### config.mk
export PLATFORM = ihp-sg13g2
export DESIGN_NAME = ahb_simple_master
export DESIGN_NICKNAME = d
export VERILOG_FILES = /design/src/rtl/ahb_pkg.sv /design/src/rtl/ahb_simple_master.sv
export SDC_FILE = /design/constraint.sdc
export NUM_CORES = 1
export LEC_CHECK = 0
export ABC_AREA = 0
export BUFFER_PORTS_ARGS = -buffer_cell sg13g2_buf_2
export CAP_MARGIN = 20
export CORE_MARGIN = 30
export CORE_UTILIZATION = 35
export CTS_CLUSTER_DIAMETER = 50
export DETAILED_ROUTE_END_ITERATION = 8
export GPL_TIMING_DRIVEN = 0
export PLACE_DENSITY = 0.61
export SETUP_SLACK_MARGIN = 0.1
export SYNTH_ARGS = -nofsm -noshare
export SYNTH_HDL_FRONTEND = slang
export SYNTH_SLANG_ARGS = --single-unit
### constraint.sdc
create_clock -name HCLK -period 4.74 [get_ports HCLK]
set_clock_uncertainty 0.05 [all_clocks]
set_input_delay 0.237 -clock HCLK [delete_from_list [all_inputs] [get_ports HCLK]]
set_output_delay 0.237 -clock HCLK [all_outputs]
set_load 0.03 [all_outputs]
### src/rtl/ahb_pkg.sv
// Shared AHB-Lite encodings and the simple master's FSM state type.
package ahb_pkg;

  typedef enum logic [1:0] {
    HTRANS_IDLE   = 2'b00,
    HTRANS_BUSY   = 2'b01,
    HTRANS_NONSEQ = 2'b10,
    HTRANS_SEQ    = 2'b11
  } htrans_e;

  localparam logic [2:0] HSIZE_WORD    = 3'b010;
  localparam logic [2:0] HBURST_SINGLE = 3'b000;

  localparam logic HRESP_OKAY  = 1'b0;
  localparam logic HRESP_ERROR = 1'b1;

  typedef enum logic [1:0] {
    ST_IDLE = 2'b00,
    ST_ADDR = 2'b01,
    ST_DATA = 2'b10
  } state_e;

endpackage

### src/rtl/ahb_simple_master.sv
// Single-transfer AHB-Lite master: one local command becomes one SINGLE word
// transfer, with a one-cycle response pulse and a saturating error counter.
module ahb_simple_master
  import ahb_pkg::*;
#(
  parameter int ADDR_WIDTH = 32,
  parameter int DATA_WIDTH = 32
) (
  input  logic                  HCLK,
  input  logic                  HRESET,
  input  logic                  CmdValid,
  output logic                  CmdReady,
  input  logic                  CmdWrite,
  input  logic [ADDR_WIDTH-1:0] CmdAddr,
  input  logic [DATA_WIDTH-1:0] CmdWData,
  output logic                  RspValid,
  output logic [DATA_WIDTH-1:0] RspRData,
  output logic                  RspError,
  output logic [7:0]            ErrCount,
  output logic [ADDR_WIDTH-1:0] HADDR,
  output logic [1:0]            HTRANS,
  output logic                  HWRITE,
  output logic [2:0]            HSIZE,
  output logic [2:0]            HBURST,
  output logic [DATA_WIDTH-1:0] HWDATA,
  input  logic                  HREADY,
  input  logic                  HRESP,
  input  logic [DATA_WIDTH-1:0] HRDATA
);

  state_e                  state_q;
  htrans_e                 htrans_q;
  logic                    ready_q;
  logic [ADDR_WIDTH-1:0]   haddr_q;
  logic                    hwrite_q;
  logic [DATA_WIDTH-1:0]   hwdata_q;
  logic [DATA_WIDTH-1:0]   wdata_q;
  logic                    rsp_valid_q;
  logic                    rsp_err_q;
  logic [DATA_WIDTH-1:0]   rsp_rdata_q;
  logic [7:0]              err_cnt_q;
  logic [7:0]              err_cnt_d;

  always_comb begin
    err_cnt_d = (err_cnt_q == '1) ? err_cnt_q : err_cnt_q + 8'd1;
  end

  // The first beat of a two-cycle ERROR has HREADY=0, so it is simply a DATA wait state.
  always_ff @(posedge HCLK or posedge HRESET) begin
    if (HRESET) begin
      state_q     <= ST_IDLE;
      htrans_q    <= HTRANS_IDLE;
      ready_q     <= 1'b1;
      haddr_q     <= '0;
      hwrite_q    <= 1'b0;
      hwdata_q    <= '0;
      wdata_q     <= '0;
      rsp_valid_q <= 1'b0;
      rsp_err_q   <= 1'b0;
      rsp_rdata_q <= '0;
      err_cnt_q   <= '0;
    end else begin
      rsp_valid_q <= 1'b0;
      case (state_q)
        ST_IDLE: begin
          if (CmdValid) begin
            state_q  <= ST_ADDR;
            ready_q  <= 1'b0;
            htrans_q <= HTRANS_NONSEQ;
            haddr_q  <= CmdAddr;
            hwrite_q <= CmdWrite;
            wdata_q  <= CmdWData;
          end
        end
        ST_ADDR: begin
          if (HREADY) begin
            state_q  <= ST_DATA;
            htrans_q <= HTRANS_IDLE;
            hwdata_q <= wdata_q;
          end
        end
        ST_DATA: begin
          if (HREADY) begin
            state_q     <= ST_IDLE;
            ready_q     <= 1'b1;
            rsp_valid_q <= 1'b1;
            rsp_err_q   <= HRESP;
            if (!hwrite_q) rsp_rdata_q <= HRDATA;
            if (HRESP == HRESP_ERROR) err_cnt_q <= err_cnt_d;
          end
        end
        default: begin
          state_q  <= ST_IDLE;
          ready_q  <= 1'b1;
          htrans_q <= HTRANS_IDLE;
        end
      endcase
    end
  end

  assign CmdReady = ready_q;
  assign RspValid = rsp_valid_q;
  assign RspRData = rsp_rdata_q;
  assign RspError = rsp_err_q;
  assign ErrCount = err_cnt_q;
  assign HADDR    = haddr_q;
  assign HTRANS   = htrans_q;
  assign HWRITE   = hwrite_q;
  assign HSIZE    = HSIZE_WORD;
  assign HBURST   = HBURST_SINGLE;
  assign HWDATA   = hwdata_q;

endmodule

==> results of run 1 <==
-- where the power goes --
group | switching [mW] | internal (mW)
clock network | 0.431 | 1.01
registers | 0.201 | 2.42
logic | 0.782 | 0.712
-- area by class of cell --
| type | instances | area, sq um | share of cell area (%) |
|---|---|---|---|
| multi-input cells | 173 | 2798 | 18.17 |
| repair buffers | 336 | 3609 | 23.44 |
| inverters | 7 | 38.10 | 0.2474 |
| plain buffers | 22 | 312.1 | 2.027 |
| clock buffers | 49 | 1504 | 9.768 |
| clock inverters | 15 | 81.65 | 0.5302 |
| tie cells | 7 | 50.80 | 0.3299 |
| flip-flops and latches | 143 | 7005 | 45.49 |
-- flip-flops by register name, summed over array words and instances, names as in the netlist --
register  flops
HTRANS        1
CmdReady      1
HWDATA       32
HWRITE        1
state_q       2
RspError      1
RspRData     32
HADDR        32
RspValid      1
wdata_q      32
ErrCount      8
-- Yosys cell counts --
master	n	area, sq um
a21o_1	2	25.40
a21oi_1	8	72.58
and2_1	1	9.072
and4_1	1	14.52
buf_1	8	58.06
buf_2	4	36.29
buf_4	2	29.03
buf_8	8	188.7
dfrbpq_1	143	7005
inv_1	7	38.10
mux2_1	131	2377
nand2_1	4	29.03
nand2_2	1	10.89
nand2b_1	4	36.29
nand3_1	4	36.29
nand3b_1	2	25.40
nor2_1	6	43.55
nor2_2	1	10.89
nor2b_1	1	9.072
nor3_2	1	16.33
nor4_2	1	21.77
o21ai_1	2	18.14
or3_1	1	12.70
tiehi	1	7.258
tielo	1	7.258
xnor2_1	2	29.03
-- kinds of logic (layout without fill, tap and decap cells) --
group,count (synthesis),in the layout
other cells,2,7
flops,143,143
mux,131,131
buf+inv,29,429
compound gates,12,12
xor+xnor,2,2
simple gates,28,28
-- worst paths after layout --
kind | startpoint | to | slack (ps) | cells past startpoint
min in group asynchronous | HRESET | wdata_q[31] | 360 | 4
setup / recovery | state_q[0] | wdata_q[15] | 3070 | 7
max in group asynchronous | HRESET | HADDR[0] | 3840 | 5
setup reg to reg | state_q[0] | wdata_q[15] | 3070 | 7
hold reg to reg | RspError | RspError | 260 | 1
hold / removal | CmdWData[26] | wdata_q[26] | 20 | 2
-- layer usage --
metal,share of wire [%],wire length (um)
Metal2,56,14780
Metal3,43,11190
Metal4,0.94,246
Metal5,0,0
-- stage by stage --
stage | total power [mW] | setup slack [ps]
after floorplan | 3.532 | 1806
after CTS | 5.597 | 2989
final | 5.558 | 3071
after detailed placement | 4.095 | 2953
after global routing | 5.789 | 2889
after global placement | 4.061 | 900.0
==> results.cfg, run 1 <==
[run_status]
outcome = complete, but fails checks
violations = max-fanout violations

[drt]
drcViolationCount = 0
via_per_inst = 5.479
avgRoutedWirePerCell_um = 34.85
drt_wl_total_um = 26210
num_vias = 4120
drt-pass1-iter-count = 4
drtIter0Drc = 171
final_antenna_net_count = 0

[global_route]
grt.busiest_layer = Metal2
grt_pass1_vias = 4628
grt_max_degree = 17
gr-usage-metal2_pct = 16.21
grtUsagemetal3_pct = 10.03
grt_pass1_wl_um = 37470
gr-usage-metal4_pct = 0
overflow = 0
track_usage_pct = 6.394
grt_antenna_before_repair = 0

[floorplanning]
std_cell_rows = 45
fp.dieW_um = 230.4
dieHeight_um = 230.4
nWellTaps = 0
pin_count = 218
initial_utilization_pct = 35.18
core_area_sq_um = 28900
dieArea_sq_um = 53100

[critical_path]
worstPathCellList = nand2b_1 > nor2_1 > buf_4 > buf_1 > buf_8 > buf_1 > mux2_1
endpoint_kind = flop
cpPeakStageDelay_ps = 310
worstPathArrival_ps = 1860
critical_path.top_delay_family = buffers and inverters
cp_common_cell = buf_1
cp_num_buf_inv = 4
worstSetupPathType = reg2reg
worst_path_max_delay_cell = buf_1
crit_fanout = 8
critPathRequiredTime_ps = 4930
worstSetupStartpointType = flop

[cts]
cts_tree = done
clkTransAtPathRegs_ps = 30
cts.path.max_buffers = 3
numCtsBuffers = 49
cts_resized = 0
htreeDepth = 5
clock_latency_ps = 370
root_buffer = buf_8
clock_sinks = 143
postCtsSetupBuffers = 0
ctsHoldBuffers = 73

[hold_path]
hp-class = in2reg

[synth]
synth_comb_area_leader = multiplexers
synth-seq-cells = 143
synth-compound-area-share_pct = 1.142
syn_area_per_cell_sq_um = 29.30
yosysSeqAreaShare_pct = 68.90
synth_cell_types = 26
syn-cell-area_sq_um = 10170
synthSimpleGateAreaFrac_pct = 2.712
yosysWarnings = 1
synthCells = 347
synth.mux.area_fraction_pct = 23.38
synth_xor_area_share_pct = 0.2855

[timing]
grt_setup_unrepaired = false
drv_fanout = 1
whs_ps = 21.22
period_minus_slack_ps = 1669
worstMarginPinSlew_ps = 369.7
maxSlewHeadroom_pct = 85.26
period_share_pct = 35.21
tns_ps = 0
setup_viol = 0
drv_slew = 0
timing.final.hold_violations = 0
max_freq_mhz = 599.2

[cells_and_area]
area_growth_pct = 51.45
final_common_cell = buf_2
drive_gt1_share_pct = 36.84
final_cell_mix = buf_2 (214), dfrbpq_1 (143), mux2_1 (131)
fin_area_sq_um = 15400
final_util_pct = 53.28
diodes = 0
nNetsFinal = 841
finalNonFillerCells = 752
fillers = 1466

[pwr]
vdd_drop_max_uv = 2937
leakage_nw = 1002
p_per_area_nw_per_um2 = 361.0

[run]
max_cap_viol_count = 0

[placed_design]
place_inst = 601
port_buffers = 210
globalplace.congestion = 0.5812
placed_cell_area_sq_um = 12390
dp_hpwl_um = 19560
No activity file was read; power rests on OpenSTA's default activity.
==> run 2, diff against run 1 <==
- ABC_AREA: 0 -> 1
- PLACE_DENSITY: 0.61 -> 0.63
- clock period: 4.74 -> 1.5 ns (I/O delays scaled with it)
==> results.cfg, run 2 <==
[run]
max_cap_viol_count = 0

[drt]
via_per_inst = 5.290
num_vias = 4634
drt-pass1-iter-count = 4
drt_wl_total_um = 27910
avgRoutedWirePerCell_um = 31.86
final_antenna_net_count = 0
drtIter0Drc = 215
drcViolationCount = 0

[synth]
yosysMostFrequentCell = dfrbpq_1
synth.largest_area_cell = dfrbpq_1
ys_top_cells_by_count = dfrbpq_1 (143), mux2_1 (67), inv_1 (41)
syn_area_per_cell_sq_um = 22.76
synth_cell_types = 27
yosysWarnings = 1
synthFlopType = dfrbpq_1
synth-seq-cells = 143
syn-cell-area_sq_um = 10260
yosysSeqAreaShare_pct = 68.25
yosys-top-cells-area = dfrbpq_1 (68%), mux2_1 (12%), a21oi_1 (3.2%)
synthCells = 451
synth_top_cell_area_share_pct = 68.25

[global_route]
grt_pass1_vias = 5034
overflow = 0
grt_max_degree = 17
grt_antenna_before_repair = 0
grt_pass1_wl_um = 40520
track_usage_pct = 6.879

[critical_path]
worst_path_max_delay_cell = dfrbpq_1
worstPathArrival_ps = 1440
worstSetupPathType = reg2reg
worstSetupStartpointType = flop
worstPathCellList = inv_2 > nor2_1 > nand2_1 > buf_2 > buf_2 > buf_2 > buf_1 > o21ai_1
cpPeakStageDelay_ps = 200
critPathRequiredTime_ps = 1670
cp_common_cell = buf_2
crit_fanout = 8
worstRegToRegCells = 8
endpoint_kind = flop

[cells_and_area]
drive_gt1_share_pct = 32.88
final_common_cell = buf_2
finalNonFillerCells = 876
fin_area_sq_um = 15770
area_growth_pct = 53.65
final_cell_mix = buf_2 (224), dfrbpq_1 (143), dlygate4sd3_1 (100)
nNetsFinal = 965
diodes = 0

[timing]
setup_viol = 0
period_minus_slack_ps = 1270
max_freq_mhz = 787.4
drv_fanout = 1
grt_setup_unrepaired = false
period_share_pct = 84.67
worstMarginPinSlew_ps = 252.8
fin_ws_ps = 229.9
timing.final.hold_violations = 0
maxSlewHeadroom_pct = 89.92
tns_ps = 0
drv_slew = 0

[cts]
root_buffer = buf_8
numCtsBuffers = 49
htreeDepth = 5
postCtsSetupBuffers = 0
clock_latency_ps = 370
clkTransAtPathRegs_ps = 30
cts.path.max_buffers = 3
clock_sinks = 143
cts_tree = done

[floorplanning]
fp.dieW_um = 231.3
std_cell_rows = 45
dieArea_sq_um = 53480
nWellTaps = 0
dieHeight_um = 231.3
pin_count = 218
initial_utilization_pct = 35.31
core_area_sq_um = 29070

[placed_design]
dp_hpwl_um = 20980
post-place-ws_ps = 107.3
port_buffers = 210
place_inst = 712
globalplace.congestion = 0.5716
placed_cell_area_sq_um = 12540

[hold_path]
hp-class = in2async

[pwr]
vdd_drop_max_uv = 34470
p_per_area_nw_per_um2 = 1102
leakage_nw = 983.1

[run_status]
violations = max-fanout violations
outcome = complete, but fails checks
==> run 2: cell count changes after synthesis, sizes merged, moves of 2 or more <==
cell | previous run | this run
a21oi | 8 | 36
buf | 22 | 29
inv | 7 | 44
mux2 | 131 | 67
nand2 | 5 | 41
nand2b | 4 | 2
nand3b | 2 | 0
nor2 | 7 | 38
o21ai | 2 | 34
xnor2 | 2 | 4
==> run 2: kinds of logic (layout without fill, tap and decap cells) <==
| kind of cell | count (synthesis) | after routing | share of synthesized area [%] |
|---|---|---|---|
| buffers and inverters | 73 | 493 | 5.993 |
| DFF | 143 | 143 | 68.25 |
| xor gates and xnor gates | 4 | 4 | 0.5657 |
| other | 2 | 7 | 0.1414 |
| AOI/OAI and AO/OA | 71 | 71 | 6.311 |
| and+or+nand+nor | 91 | 91 | 6.894 |
| muxes | 67 | 67 | 11.84 |
==> run 2: worst paths after layout <==
check / from / end / slack [ps]
worst max-delay path: state_q[0] / HWDATA[4] / 230
worst min-delay path: HRESET / RspRData[13] / 80
worst max register to register: state_q[0] / HWDATA[4] / 230
worst min register to register: ErrCount[4] / ErrCount[4] / 240
max in group asynchronous: HRESET / wdata_q[1] / 640
min in group HCLK: CmdWData[30] / wdata_q[30] / 200
==> run 2: final cells by class <==
cell class / count / area, sq um
clock buffer: 49 / 1504
timing repair buffer: 356 / 3879
buffer: 29 / 366.5
tie: 7 / 50.80
multi-input combinational: 233 / 2629
sequential: 143 / 7005
fill: 1517 / 13300
inverter: 44 / 254.0
clock inverter: 15 / 81.65
==> run 2: where the power goes <==
group / internal, mW / switching, mW / total (mW)
Sequential: 7.59 / 0.538 / 8.12
Combinational: 1.91 / 2.77 / 4.68
Clock: 3.19 / 1.39 / 4.58
==> run 2: worst max-delay path, delay by kind of cell (launching register included) <==
family	cells	cell delay, ps
simple gates	2	160
flops	1	200
buf+inv	5	560
compound gates	1	150
==> run 2: metrics by stage <==
| step | utilization (%) | power (mW) | hold WS (ps) |
|---|---|---|---|
| 2_1_floorplan | - | 10.81 | 105.9 |
| 3_3_place_gp | 42.01 | 12.50 | 203.4 |
| 3_5_place_dp | 43.16 | 12.72 | 208.0 |
| 4_1_cts | 54.23 | 17.50 | 88.13 |
| 5_1_grt | 54.26 | 18.15 | 75.93 |
| 6_report | 54.26 | 17.38 | 84.65 |
==> run 2: timing repair <==
item,CTS,global route
gates resized for setup,0,4
endpoints found under the hold margin,108,0
hold buffers,100,0
setup endpoints to repair,0,48
==> run 2: layer usage <==
metal	up-vias	GRT usage, %	wire [um]
Metal5	-	0	0
Metal4	0	0.1532	523
Metal3	56	9.769	11110
Metal2	2156	18.59	16280
Metal1	2422	-	-
